===== src/rtl/fpmult_radix.sv =====
// Iterative fixed-point multiplier: c = (a*b) >> D, retiring K multiplier bits per cycle,
// with per-transaction rounding, optional saturation and an overflow flag.
//
// Handshake: operands transfer on a clock edge where recv_val && recv_rdy; the result
// transfers on an edge where send_val && send_rdy. recv_rdy and send_val are registered
// and never high together, so at most one transaction is in flight.
module fpmult_radix #(
  parameter int N    = 32,
  parameter int D    = 16,
  parameter int SIGN = 1,
  parameter int K    = 2,
  parameter int SAT  = 1
) (
  input  logic         clk,
  input  logic         reset,
  input  logic         recv_val,
  output logic         recv_rdy,
  input  logic [N-1:0] a,
  input  logic [N-1:0] b,
  input  logic         rnd,
  output logic         send_val,
  input  logic         send_rdy,
  output logic [N-1:0] c,
  output logic         ovf
);

  localparam int W     = 2 * N;
  localparam int STEPS = N / K;
  localparam int CW    = (STEPS > 1) ? $clog2(STEPS) : 1;
  localparam int RSH   = (D > 0) ? D - 1 : 0;

  localparam logic [CW-1:0] LAST    = CW'(STEPS - 1);
  localparam logic [W-1:0]  RND_ONE = (D > 0) ? (W'(1) << RSH) : '0;
  localparam logic [N-1:0]  SMAX    = {1'b0, {(N-1){1'b1}}};
  localparam logic [N-1:0]  SMIN    = {1'b1, {(N-1){1'b0}}};
  localparam logic [N-1:0]  UMAX    = {N{1'b1}};

  typedef enum logic [1:0] {
    IDLE = 2'd0,
    CALC = 2'd1,
    DONE = 2'd2
  } state_t;

  state_t        state;
  logic [CW-1:0] cnt;
  logic [W-1:0]  acc;
  logic [W-1:0]  a_sh;
  logic [N-1:0]  b_sh;

  logic          last;
  logic          digit_top;
  logic [W-1:0]  digit_ext;
  logic [W-1:0]  pp;
  logic [W-1:0]  acc_next;
  logic [W-1:0]  r;
  logic [N:0]    sign_hi;
  logic          ovf_next;
  logic [N-1:0]  c_next;
  logic [W-1:0]  a_ext;

  // The product is kept modulo 2^W, so the low W bits of a_sh*digit are the same for
  // signed and unsigned interpretation once both are extended to W bits.
  always_comb begin
    last      = (cnt == LAST);
    digit_top = (SIGN != 0 && last) ? b_sh[K-1] : 1'b0;
    digit_ext = {{(W-K){digit_top}}, b_sh[K-1:0]};
    pp        = a_sh * digit_ext;
    acc_next  = acc + pp;

    if (SIGN != 0) r = $signed(acc_next) >>> D;
    else           r = acc_next >> D;

    sign_hi = r[W-1:N-1];
    if (SIGN != 0) ovf_next = !((&sign_hi) || !(|sign_hi));
    else           ovf_next = |r[W-1:N];

    c_next = r[N-1:0];
    if (ovf_next && SAT != 0) begin
      if (SIGN != 0) c_next = r[W-1] ? SMIN : SMAX;
      else           c_next = UMAX;
    end

    if (SIGN != 0) a_ext = {{N{a[N-1]}}, a};
    else           a_ext = {{N{1'b0}}, a};
  end

  always_ff @(posedge clk) begin
    if (reset) begin
      state    <= IDLE;
      cnt      <= '0;
      acc      <= '0;
      a_sh     <= '0;
      b_sh     <= '0;
      recv_rdy <= 1'b1;
      send_val <= 1'b0;
      c        <= '0;
      ovf      <= 1'b0;
    end else begin
      case (state)
        IDLE: begin
          if (recv_val) begin
            // Seeding the accumulator with the rounding constant folds P + 2^(D-1) into the loop.
            a_sh     <= a_ext;
            b_sh     <= b;
            acc      <= rnd ? RND_ONE : '0;
            cnt      <= '0;
            recv_rdy <= 1'b0;
            state    <= CALC;
          end
        end
        CALC: begin
          acc  <= acc_next;
          a_sh <= a_sh << K;
          b_sh <= b_sh >> K;
          cnt  <= cnt + 1'b1;
          if (last) begin
            cnt      <= '0;
            c        <= c_next;
            ovf      <= ovf_next;
            send_val <= 1'b1;
            state    <= DONE;
          end
        end
        DONE: begin
          if (send_rdy) begin
            send_val <= 1'b0;
            recv_rdy <= 1'b1;
            state    <= IDLE;
          end
        end
        default: begin
          state    <= IDLE;
          recv_rdy <= 1'b1;
          send_val <= 1'b0;
        end
      endcase
    end
  end

endmodule


===== config.mk =====
export PLATFORM = asap7
export DESIGN_NAME = fpmult_radix
export DESIGN_NICKNAME = d
export VERILOG_FILES = /design/src/rtl/fpmult_radix.sv
export SDC_FILE = /design/constraint.sdc
export NUM_CORES = 1
export LEC_CHECK = 0
export BUFFER_PORTS_ARGS = -buffer_cell BUFx2_ASAP7_75t_R
export CORE_ASPECT_RATIO = 1.5
export CORE_MARGIN = 1
export CORE_UTILIZATION = 60
export CORNER = TC
export DETAILED_ROUTE_END_ITERATION = 10
export PLACE_DENSITY = 0.89
export SLEW_MARGIN = 20
export SYNTH_ARGS = -nofsm -noshare
export SYNTH_HDL_FRONTEND = slang
export SYNTH_SLANG_ARGS = --single-unit

===== constraint.sdc =====
# times in ps, capacitances in fF
create_clock -name clk -period 1450 [get_ports clk]
set_input_delay 145 -clock clk [delete_from_list [all_inputs] [get_ports clk]]
set_output_delay 145 -clock clk [all_outputs]
set_load 1 [all_outputs]

# Word-level counts from Yosys, hierarchy flattened
# Index checks and enable logic that the tools add are counted.
[totals] regBits=201 inputBits=69 out_inout_bits=35 wordCells=55
[classes] addsub=2 n_mul=1 n_eq_ne=6 mux=23 n_bitwise=2 n_reduce_logical=12
[op_table] op="64-bit case mux with 2 select lines" n=2
[op_table] op="64-bit 2-to-1 mux" n=2
[op_table] op="32-bit 2-to-1 mux" n=3
[op_table] op="64-bit adder" n=1
[op_table] op="64-bit by 3-bit multiplier with 64-bit output" n=1
[op_table] op="32-bit case mux with 2 select lines" n=1
[op_table] op="17-bit AND reduction" n=1
[op_table] op="17-bit OR reduction" n=1
[op_table] op="16-bit 2-to-1 mux" n=1
[op_table] op="3-bit AND reduction" n=3
[op_table] op="4-bit 2-to-1 mux" n=2
[op_table] op="4-bit case mux with 2 select lines" n=1
[op_table] op="2-bit 2-to-1 mux" n=3
[op_table] op="2-bit != test, second input constant" n=3
[op_table] op="1-bit case mux with 3 select lines" n=2
[op_table] op="2-bit case mux with 3 select lines" n=1
[op_table] op="1-bit 2-to-1 mux" n=5
[op_table] op="4-bit by 1-bit adder with 4-bit output, second input constant" n=1
[op_table] op="4-bit equality test, second input constant" n=1
[op_table] op="2-bit AND reduction" n=2
[op_table] op="2-bit by 1-bit equality test with 1-bit output, second input constant" n=1
[op_table] op="2-bit equality test, second input constant" n=1
[op_table] op="1-bit logical NOT" n=2
[op_table] op="2-bit logical NOT" n=1
[op_table] op="3 further kinds" n=4

# Longest topological paths before layout
# Gate-level depths: netlist of run 1.
[depth] depth_word=8 mapped_depth=28

# Worst setup path after synthesis of run 1
# OpenSTA, ideal clock, no wires.
[synth_timing] path_kind="register to register" startpoint="reg cnt[0]" endpoint="reg c[10]" setup_ps=21.5 t_arrival_ps=938.3 required_time_ps=1428.5 slack_ps=490.2 stages_incl_launch_ff=25 n_path_buf=5 path_cell_list="DFFHQNx1 OR4x1 BUFx2 BUFx2 OR3x1 NOR2x1 AO21x1 XNOR2x2 FAx1 XNOR2x2 OR4x1 OA211x2 BUFx3 OR4x1 OR5x1 OA211x2 OA211x2 XNOR2x1 OR4x1 OR4x1 OA33x2 BUFx6f BUFx12f OR2x2 AOI21x1"
[synth_via] elab_chain_len=8 elab_cells_between_ends=11 cone_classes="1 x add/sub; 1 x mul; 1 x eq/ne; 3 x mux; 5 x reduce/logical"
[synth_lines] item="from (decl)" line="45" rtl="logic [CW-1:0] cnt;"
[synth_lines] item="from (signal assigned)" line="115" rtl="cnt <= cnt + 1'b1;"
[synth_lines] item="4-bit equality test (*)" line="64" rtl="last = (cnt == LAST);"
[synth_lines] item="1-bit 2-to-1 mux" line="65" rtl="digit_top = (SIGN != 0 && last) ? b_sh[K-1] : 1'b0;"
[synth_lines] item="64-bit by 3-bit multiplier with 64-bit output" line="67" rtl="pp = a_sh * digit_ext;"
[synth_lines] item="64-bit adder" line="68" rtl="acc_next = acc + pp;"
[synth_lines] item="17-bit OR reduction" line="74" rtl="if (SIGN != 0) ovf_next = !((&sign_hi) || !(|sign_hi));"
[synth_lines] item="1-bit logical NOT" line="74"
[synth_lines] item="1-bit logical OR" line="74"
[synth_lines] item="32-bit 2-to-1 mux" line="78" rtl="if (ovf_next && SAT != 0) begin"
[synth_lines] item="to (signal assigned)" line="118" rtl="c <= c_next;"
[synth_lines] item="to (decl)" line="23" rtl="output logic [N-1:0] c,"
# Mark *: on every way between the ends. The rest lies on a longest branch, timed or not.
# A chain may end at the register's enable or synchronous reset.

# Worst setup path in the final report of run 1
[layout_timing] startpoint="reg cnt[0]" endpoint="reg c[24]"
# The elaborated chain is that of the path after synthesis.

==> results of run 1 <==
[per-layer routing]
| metal | vias up | track usage (%) | part of all wire, % |
|---|---|---|---|
| M3 | 1910 | 33.17 | 56 |
| M7 | - | 0.01655 | 0 |
| M2 | 14142 | 25.38 | 27 |
| M6 | 0 | 0 | 0.062 |
| M5 | 6 | 5.800 | 6.7 |
| M4 | 332 | 2.188 | 9.9 |
| M1 | 9553 | - | - |
[placed cells by master (no fill, tap or decap), types with 6 or more instances in the layout]
cell type	netlist	final
AND2x2_ASAP7_75t_R	203	203
AND3x1_ASAP7_75t_R	65	65
AND4x1_ASAP7_75t_R	22	22
AO21x1_ASAP7_75t_R	180	179
AO221x1_ASAP7_75t_R	12	12
AO22x1_ASAP7_75t_R	9	9
AO32x1_ASAP7_75t_R	42	42
AOI211x1_ASAP7_75t_R	104	104
AOI21x1_ASAP7_75t_R	51	51
AOI221x1_ASAP7_75t_R	17	17
AOI22x1_ASAP7_75t_R	8	8
BUFx16f_ASAP7_75t_R	0	11
BUFx2_ASAP7_75t_R	234	103
BUFx3_ASAP7_75t_R	13	16
DFFHQNx1_ASAP7_75t_R	201	199
FAx1_ASAP7_75t_R	63	63
INVx1_ASAP7_75t_R	203	202
MAJx2_ASAP7_75t_R	35	35
NAND2x1_ASAP7_75t_R	152	152
NAND3x1_ASAP7_75t_R	16	16
NOR2x1_ASAP7_75t_R	231	231
NOR3x1_ASAP7_75t_R	24	24
OA211x2_ASAP7_75t_R	133	133
OA21x2_ASAP7_75t_R	122	122
OA31x2_ASAP7_75t_R	15	15
OA33x2_ASAP7_75t_R	62	62
OAI21x1_ASAP7_75t_R	33	33
OAI22x1_ASAP7_75t_R	41	41
OR2x2_ASAP7_75t_R	53	53
OR3x1_ASAP7_75t_R	110	110
OR4x1_ASAP7_75t_R	41	41
XNOR2x1_ASAP7_75t_R	6	6
XNOR2x2_ASAP7_75t_R	225	225
XOR2x2_ASAP7_75t_R	70	70
[where the power goes]
part / total (mW) / leakage (nW) / switching [mW] / internal [mW]
Sequential: 0.193 / 45.0 / 0.0177 / 0.175
Combinational: 0.135 / 281 / 0.0758 / 0.0593
Clock: 0.147 / 8.91 / 0.0647 / 0.0821
[flip-flops by register name, indices dropped and copies added (netlist names)]
register / count
cnt: 4
recv_rdy: 1
ovf: 1
state: 2
c: 32
a_sh: 64
acc: 64
b_sh: 32
send_val: 1
[cell families after synthesis]
family	synth area share [%]
XOR/XNOR	14.08
flip-flops	17.06
adder cells (fa/ha/maj)	5.081
AND/OR/NAND/NOR	24.86
AO/OA/AOI/OAI	30.50
buffers and inverters	8.413
[per-stage QoR]
stage	power, mW	instance area, um2	util, %	std cells	worst slack [ps]
3_5_place_dp	0.3304	339.0	59.64	2906	307.9
2_1_floorplan	0.3205	343.5	-	2831	490.2
4_1_cts	0.4717	344.8	60.66	2928	295.3
5_1_grt	0.4837	346.4	60.93	2935	262.8
6_report	0.4749	346.4	60.93	2935	280.7
3_3_place_gp	0.3276	339.0	59.64	2906	332.4
[worst min-delay path by stage]
| stage | to | slack [ps] | startpoint | cells past startpoint |
|---|---|---|---|---|
| finish | b_sh[6] | 53 | b_sh[8] | 1 |
| global route | b_sh[20] | 55 | b_sh[22] | 1 |
| CTS | b_sh[20] | 54 | b_sh[22] | 1 |
| detailed placement | b_sh[3] | 57 | b_sh[5] | 1 |
| floorplan | b_sh[0] | 55 | b_sh[2] | 1 |
| global placement | b_sh[10] | 56 | b_sh[12] | 1 |
[worst reg2reg max path, stage delays in order, from the launching register on]
cell                  delay [ps]
DFFHQNx1_ASAP7_75t_R          72
OR4x1_ASAP7_75t_R             93
BUFx3_ASAP7_75t_R             90
OR3x1_ASAP7_75t_R             62
NOR2x1_ASAP7_75t_R            14
AO21x1_ASAP7_75t_R            19
XNOR2x2_ASAP7_75t_R           39
FAx1_ASAP7_75t_R             176
AND2x2_ASAP7_75t_R            59
OR5x1_ASAP7_75t_R             45
OA211x2_ASAP7_75t_R           53
OR5x1_ASAP7_75t_R             48
OR5x1_ASAP7_75t_R             47
OA211x2_ASAP7_75t_R           37
OA211x2_ASAP7_75t_R           42
XNOR2x1_ASAP7_75t_R           26
OR4x1_ASAP7_75t_R             38
OR4x1_ASAP7_75t_R             49
INVx1_ASAP7_75t_R             13
AO32x1_ASAP7_75t_R            25
BUFx3_ASAP7_75t_R             52
AO21x1_ASAP7_75t_R            43
AOI21x1_ASAP7_75t_R           12
[area by class of cell]
type	count	area share (%)
Inverter	203	2.568
Timing Repair Buffer	126	3.098
Clock inverter	2	0.06314
Clock buffer	20	1.604
Tap cell	216	1.818
Sequential cell	201	16.94
Multi-Input combinational cell	2167	73.91
==> results.py, run 1 <==
metrics = {
    "yosys": {
        "syn_area_per_cell_um2": 0.1213,
        "synth_top_area_cell": "DFFHQNx1_ASAP7_75t_R",
        "synth-seq-cells": 201,
        "ys_dominant_reg_cell": "DFFHQNx1_ASAP7_75t_R",
        "synth_seq_area_share_pct": 17.06,
        "netlist_top_cells_count": "234 x BUFx2_ASAP7_75t_R, 231 x NOR2x1_ASAP7_75t_R, 225 x XNOR2x2_ASAP7_75t_R, 203 x AND2x2_ASAP7_75t_R, 203 x INVx1_ASAP7_75t_R",
        "net_count_synth": 2963,
        "proportion_of_netlist_area_held_by_the_largest_area_contributor_pct": 17.06,
        "synth_cells": 2831,
        "ys_types": 45,
        "netlist_area_um2": 343.5,
        "synth-async-reset-ratio_pct": 0,
        "synth.yosys.warnings": 1,
        "synth_top_cells_by_area": "DFFHQNx1_ASAP7_75t_R 17%, XNOR2x2_ASAP7_75t_R 11%, NOR2x1_ASAP7_75t_R 5.9%",
        "synth.most_common_cell": "BUFx2_ASAP7_75t_R",
    },
    "routing": {
        "vias_post_dr": 25943,
        "m4_wirelength_um": 792,
        "final_antenna_net_count": 0,
        "drt_wl_total_um": 8015,
        "detailroute.wirelength.m3_um": 4485,
        "wl_per_cell_um": 2.731,
        "firstDrtPassIters": 4,
        "drt_first_iter_violations": 754,
        "routed_via_density": 8.839,
        "drc": 0,
        "wirelength_m2_um": 2198,
    },
    "clock_tree": {
        "clkTransAtPathRegs_ps": 19,
        "numCtsBuffers": 13,
        "clock_sink_count": 201,
        "cts.htree.levels": 1,
        "root_buffer": "BUFx8_ASAP7_75t_R",
        "clk-insertion-delay-late_ps": 88,
        "cts_max_path_buffers": 3,
        "cts_tree": "done",
        "cts_post_setup_buffers_inserted": 0,
        "post_cts.resized_instances": 0,
        "cts_hold_repair.buffers": 0,
    },
    "setup_path": {
        "crit_family": "simple AND/OR/NAND/NOR gates",
        "r2r_end": "c[24]",
        "setup.worst_path.start_class": "register",
        "crit_type": "register to register",
        "regToRegSetupSlack_ps": 281,
        "worst-endpoint-arrival_ps": 1239,
        "crit_path_cell_trace": "OR4x1, BUFx3, OR3x1, NOR2x1, AO21x1, XNOR2x2, FAx1, AND2x2, OR5x1, OA211x2, OR5x1, OR5x1, OA211x2, OA211x2, XNOR2x1, OR4x1, OR4x1, INVx1, AO32x1, BUFx3, AO21x1, AOI21x1",
        "timing.critical_path.depth": 22,
        "setup.worst_path.end": "c[24]",
        "timing.critical_path.from": "cnt[0]",
        "critPathBufInv": 3,
        "critical_path.endpoint_type": "register",
        "worst_path_fanout_max": 51,
        "worst_path_largest_cell_delay_ps": 175,
        "critPathSlowestCell": "FAx1_ASAP7_75t_R",
        "worst-r2r-cell-count": 22,
        "worst-endpoint-required_ps": 1520,
        "worst_r2r_startpoint": "cnt[0]",
    },
    "sta": {
        "clock-skew-final_ps": 10.12,
        "worst_slew_pin_slew_ps": 260.3,
        "timing.max_slew.rel_slack_pct": 18.66,
        "post-route-period-util_pct": 80.64,
        "unrepaired_setup_endpoints_after_global_routing": "false",
        "whs_ps": 53.13,
        "finalSetupViolations": 0,
        "fin_setup_tns_ps": 0,
        "clock.fmax_mhz": 855.2,
        "finalWorstPathRequiredPeriod_ps": 1169,
        "final_max_slew_viol_count": 0,
        "timing.final.hold_violations": 0,
    },
    "power_and_ir_drop": {
        "ir_drop_v": 0.0007488,
        "powerDensity_nw_per_um2": 1371,
        "leakagePower_nw": 334.9,
    },
    "floorplanning": {
        "rows": 108,
        "die_w_um": 21.54,
        "floorplan.die_area_um2": 674.2,
        "floorplan.core_area_um2": 568.4,
        "ioPinCount": 104,
        "initial_core_util_pct": 60.43,
        "floorplan.die.height_um": 31.30,
    },
    "placed_design": {
        "place.port_buffers": 103,
        "detailed_place_hpwl_um": 6124,
        "globalplace.congestion": 0.6675,
    },
    "worst_hold_path": {
        "min-delay-path-class": "register to register",
    },
    "global_route": {
        "global_route_wire_length_before_repair_um": 12110,
        "grt_pass1_vias": 23803,
        "globalRoute.totalOverflow": 0,
        "grt_start_max_net_pins": 136,
        "grt_use_total_pct": 13.88,
    },
    "status": {
        "status": "finished, final reports clean",
    },
    "layout": {
        "final-seq-area_um2": 58.67,
        "area_growth_syn_to_layout_pct": 0.8361,
        "layout.filler_cells": 2731,
        "multi_input_area_um2": 256.0,
        "antenna-diode-count": 0,
        "final_layout_size_suffix_gt1_share_pct": 39.83,
        "nets_finish": 2844,
    },
    "run": {
        "maxCapViolCount": 0,
    },
}
No activity file was read; power rests on OpenSTA's default activity.
==> run 2: changes to the inputs <==
clock period = 1145 ps   (was 1450 ps; I/O delays follow)
==> results.py, run 2 (synthesized netlist as in run 1, its figures left out) <==
metrics = {
    "setup_path": {
        "crit_type": "register to register",
        "worst-endpoint-arrival_ps": 1178,
        "worst_path_fanout_max": 125,
        "critical_path.endpoint_type": "register",
        "timing.critical_path.from": "b_sh[1]",
        "setup.worst_path.start_class": "register",
        "worst-endpoint-required_ps": 1217,
        "worst_r2r_startpoint": "b_sh[1]",
    },
    "global_route": {
        "top_usage_layer": "M3",
        "grt_pass1_vias": 23516,
        "global_route.usage.m3_pct": 32.03,
        "m2_usage_pct": 26.77,
        "grt_use_total_pct": 13.69,
        "globalRoute.totalOverflow": 0,
        "grt_util_m4_pct": 2.356,
        "grt_start_max_net_pins": 136,
        "global_route_wire_length_before_repair_um": 12060,
    },
    "power_and_ir_drop": {
        "leakagePower_nw": 334.7,
        "ir_drop_v": 0.001003,
        "powerDensity_nw_per_um2": 1696,
        "power.total_mw": 0.5875,
    },
    "routing": {
        "firstDrtPassIters": 4,
        "vias_post_dr": 25951,
        "drc": 0,
        "drt_first_iter_violations": 735,
        "drt_wl_total_um": 7825,
        "wl_per_cell_um": 2.660,
        "routed_via_density": 8.821,
        "final_antenna_net_count": 0,
    },
    "sta": {
        "timing.max_slew.rel_slack_pct": 17.51,
        "worst_slew_pin_slew_ps": 264.0,
        "post-route-period-util_pct": 96.62,
        "timing.final.hold_violations": 0,
        "unrepaired_setup_endpoints_after_global_routing": "false",
        "clock.fmax_mhz": 903.9,
        "finalSetupViolations": 0,
        "final_max_slew_viol_count": 0,
        "finalWorstPathRequiredPeriod_ps": 1106,
        "fin_setup_tns_ps": 0,
        "clock-skew-final_ps": 9.555,
        "whs_ps": 53.06,
    },
    "run": {
        "maxCapViolCount": 0,
    },
    "worst_hold_path": {
        "hp-start": "b_sh[14]",
        "min-delay-path-class": "register to register",
    },
    "clock_tree": {
        "cts_tree": "done",
        "cts_post_setup_buffers_inserted": 0,
        "cts_max_path_buffers": 3,
        "post_cts.resized_instances": 0,
        "clkTransAtPathRegs_ps": 19,
        "root_buffer": "BUFx8_ASAP7_75t_R",
        "cts.htree.levels": 1,
        "clock_sink_count": 201,
        "numCtsBuffers": 13,
        "clk-insertion-delay-late_ps": 84,
        "cts_hold_repair.buffers": 0,
    },
    "layout": {
        "layout_utilization_pct": 60.93,
        "final_layout_size_suffix_gt1_share_pct": 39.99,
        "area_growth_syn_to_layout_pct": 0.8405,
        "layout.cells.most_common_list": "231 x NOR2x1_ASAP7_75t_R, 225 x XNOR2x2_ASAP7_75t_R, 203 x AND2x2_ASAP7_75t_R, 202 x INVx1_ASAP7_75t_R, 199 x DFFHQNx1_ASAP7_75t_R",
        "nets_finish": 2852,
        "layout_commonest_cell": "NOR2x1_ASAP7_75t_R",
        "layout.filler_cells": 2673,
        "reg.largest.list": "a_sh x64, acc x64",
        "antenna-diode-count": 0,
    },
    "floorplanning": {
        "initial_core_util_pct": 60.43,
        "ioPinCount": 104,
        "die_w_um": 21.54,
        "rows": 108,
        "floorplan.core_area_um2": 568.4,
        "floorplan.die.height_um": 31.30,
        "floorplan.die_area_um2": 674.2,
    },
    "status": {
        "status": "finished, final reports clean",
    },
    "placed_design": {
        "place.port_buffers": 103,
        "detailed_place_hpwl_um": 6006,
        "globalplace.congestion": 0.6532,
    },
}
## run 2: cell types whose count changed in the layout (fill, tap and decap cells not counted)
cell / before / now
BUFx2_ASAP7_75t_R: 103 / 106
BUFx24_ASAP7_75t_R: 5 / 3
BUFx4f_ASAP7_75t_R: 2 / 3
CKINVDCx5p33_ASAP7_75t_R: 0 / 1
BUFx16f_ASAP7_75t_R: 11 / 10
BUFx6f_ASAP7_75t_R: 4 / 7
BUFx3_ASAP7_75t_R: 16 / 19
INVx8_ASAP7_75t_R: 1 / 0
## run 2: area by class of cell
type | count | area, um2 | area share, %
inverter | 203 | 8.894 | 2.568
sequential | 201 | 58.67 | 16.94
clock buffer | 19 | 5.030 | 1.452
timing repair buffer | 134 | 11.10 | 3.203
tap | 216 | 6.299 | 1.818
clock inverter | 2 | 0.3937 | 0.1137
multi-input combinational | 2167 | 256.0 | 73.91
## run 2: final timing paths
path,to,slack (ps),cells past startpoint
hold / removal,b_sh[12],53,1
setup reg to reg,c[10],39,22
setup / recovery,c[10],39,22
hold reg to reg,b_sh[12],53,1
## run 2: power breakdown
part           internal, mW  total, mW  switching (mW)
Sequential            0.222      0.243          0.0210
Clock                0.0931      0.173          0.0795
Combinational        0.0756      0.172          0.0963
## run 2: stage by stage
stage / cell area (um2) / instances / worst slack, ps
finish: 346.4 / 2942 / 38.72
global route: 346.4 / 2942 / 30.41
CTS: 345.2 / 2933 / 76.85
detailed placement: 339.7 / 2912 / 82.94
global placement: 339.7 / 2912 / 102.8
floorplan: 343.5 / 2831 / 185.2
## run 2: critical path: stages, from the launching register on
cell and delay (ps):
DFFHQNx3_ASAP7_75t_R 71, BUFx10_ASAP7_75t_R 46, OR3x1_ASAP7_75t_R 69, NOR2x1_ASAP7_75t_R 13
AO21x1_ASAP7_75t_R 19, XNOR2x2_ASAP7_75t_R 39, FAx1_ASAP7_75t_R 123, INVx1_ASAP7_75t_R 35
FAx1_ASAP7_75t_R 112, BUFx3_ASAP7_75t_R 43, NAND2x1_ASAP7_75t_R 17, OR4x1_ASAP7_75t_R 51
OR5x1_ASAP7_75t_R 49, OA211x2_ASAP7_75t_R 37, OA211x2_ASAP7_75t_R 43, XNOR2x1_ASAP7_75t_R 27
OR4x1_ASAP7_75t_R 37, OR4x1_ASAP7_75t_R 49, INVx1_ASAP7_75t_R 13, AO32x1_ASAP7_75t_R 27
BUFx3_ASAP7_75t_R 52, AO21x1_ASAP7_75t_R 32, AOI21x1_ASAP7_75t_R 11
## run 2: routing by layer
metal / vias up / routed length [um]
M7: - / 3
M6: 2 / 0
M5: 4 / 386
M4: 246 / 848
M3: 1902 / 4348
M2: 14229 / 2237
M1: 9568 / -
==> run 3: changes to the inputs <==
clock period = 1350 ps   (was 1145 ps; I/O delays follow)
==> results.py, run 3 (synthesized netlist as in run 1, its figures left out) <==
metrics = {
    "status": {
        "status": "finished, final reports clean",
    },
    "clock_tree": {
        "clkTransAtPathRegs_ps": 18,
        "root_buffer": "BUFx8_ASAP7_75t_R",
        "clock_sink_count": 201,
        "numCtsBuffers": 13,
        "cts_hold_repair.buffers": 0,
        "cts_tree": "done",
        "cts.htree.levels": 1,
        "clk-insertion-delay-late_ps": 88,
        "cts_post_setup_buffers_inserted": 0,
        "post_cts.resized_instances": 0,
        "cts_max_path_buffers": 3,
    },
    "run": {
        "maxCapViolCount": 0,
    },
    "routing": {
        "final_antenna_net_count": 0,
        "firstDrtPassIters": 4,
        "drc": 0,
        "vias_post_dr": 25895,
        "drt_first_iter_violations": 738,
        "detailroute.wirelength.m3_um": 4445,
        "wirelength_m2_um": 2208,
        "wl_per_cell_um": 2.745,
        "routed_via_density": 8.817,
        "drt_wl_total_um": 8062,
        "m4_wirelength_um": 747,
    },
    "worst_hold_path": {
        "min-delay-path-class": "register to register",
    },
    "floorplanning": {
        "rows": 108,
        "floorplan.die.height_um": 31.30,
        "ioPinCount": 104,
        "floorplan.core_area_um2": 568.4,
        "floorplan.die_area_um2": 674.2,
        "initial_core_util_pct": 60.43,
        "die_w_um": 21.54,
    },
    "sta": {
        "layout_setup_ws_ps": 206.3,
        "fin_setup_tns_ps": 0,
        "post-route-period-util_pct": 84.72,
        "timing.final.hold_violations": 0,
        "clock-skew-final_ps": 9.712,
        "finalWorstPathRequiredPeriod_ps": 1144,
        "worst_slew_pin_slew_ps": 280.0,
        "timing.max_slew.rel_slack_pct": 12.50,
        "finalSetupViolations": 0,
        "final_max_slew_viol_count": 0,
        "whs_ps": 53.63,
        "clock.fmax_mhz": 874.3,
        "unrepaired_setup_endpoints_after_global_routing": "false",
    },
    "setup_path": {
        "worst_path_fanout_max": 61,
        "critPathSlowestCell": "FAx1_ASAP7_75t_R",
        "setup.worst_path.start_class": "register",
        "crit_family": "simple AND/OR/NAND/NOR gates",
        "crit_type": "register to register",
        "critPathBufInv": 2,
        "crit_path_cell_trace": "OR2x2, OA33x2, FAx1, AND2x2, OR5x1, OA211x2, OR5x1, OR5x1, OA211x2, OA211x2, XNOR2x1, OR4x1, OR4x1, INVx1, AO32x1, BUFx3, AO21x1, AOI21x1",
        "critical_path.endpoint_type": "register",
        "worst-endpoint-required_ps": 1422,
        "worst-endpoint-arrival_ps": 1216,
        "worst_path_largest_cell_delay_ps": 178,
    },
    "global_route": {
        "grt_start_max_net_pins": 137,
        "globalRoute.totalOverflow": 0,
        "global_route_wire_length_before_repair_um": 12180,
        "grt_use_total_pct": 14.02,
        "grt_pass1_vias": 23750,
    },
    "layout": {
        "nets_finish": 2847,
        "layout.filler_cells": 2748,
        "finalNonFillerCells": 2937,
        "finalInstanceArea_um2": 345.9,
        "layout_commonest_cell": "NOR2x1_ASAP7_75t_R",
        "reg.largest.list": "a_sh x64, acc x64",
        "antenna-diode-count": 0,
        "layout_utilization_pct": 60.85,
        "layout.cells.most_common_list": "231 x NOR2x1_ASAP7_75t_R, 225 x XNOR2x2_ASAP7_75t_R, 203 x AND2x2_ASAP7_75t_R, 202 x INVx1_ASAP7_75t_R, 199 x DFFHQNx1_ASAP7_75t_R",
        "area_growth_syn_to_layout_pct": 0.7089,
        "final_layout_size_suffix_gt1_share_pct": 39.88,
    },
    "placed_design": {
        "globalplace.congestion": 0.6734,
        "detailed_place.area_um2": 339.2,
        "place.port_buffers": 103,
        "placed_cells": 2907,
        "detailedPlace.worstSlack_ps": 243.3,
        "detailed_place_hpwl_um": 6226,
    },
    "power_and_ir_drop": {
        "leakagePower_nw": 333.3,
        "powerDensity_nw_per_um2": 1432,
        "power.total_mw": 0.4953,
        "ir_drop_v": 0.001064,
    },
}
## run 3: area by class of cell
type | instances | area [um2] | area share [%]
clock inverter | 4 | 0.9914 | 0.2866
timing repair buffer | 129 | 10.64 | 3.077
clock buffer | 17 | 4.432 | 1.281
tap | 216 | 6.299 | 1.821
sequential | 201 | 58.67 | 16.96
multi-input combinational | 2167 | 256.0 | 74.00
inverter | 203 | 8.894 | 2.571
## run 3: final timing paths
path / slack (ps) / from / end / cells after the start
max reg2reg: 206 / b_sh[1] / c[10] / 18
min: 54 / b_sh[24] / b_sh[22] / 1
max: 206 / b_sh[1] / c[10] / 18
min reg2reg: 54 / b_sh[24] / b_sh[22] / 1
## run 3: per-layer routing
metal | vias up | share of wire [%] | global-route usage (%)
M7 | - | 0.14 | 0.1738
M4 | 370 | 9.3 | 1.804
M3 | 1882 | 55 | 32.82
M2 | 14073 | 27 | 25.69
M5 | 9 | 7.9 | 7.062
M6 | 2 | 0.099 | 0
M1 | 9559 | - | -
## run 3: power by group
part           switching (mW)  internal, mW  leakage, nW
Combinational          0.0810        0.0639          281
Sequential             0.0190         0.188         45.0
Clock                  0.0711        0.0718         7.64
Total                   0.171         0.324          333
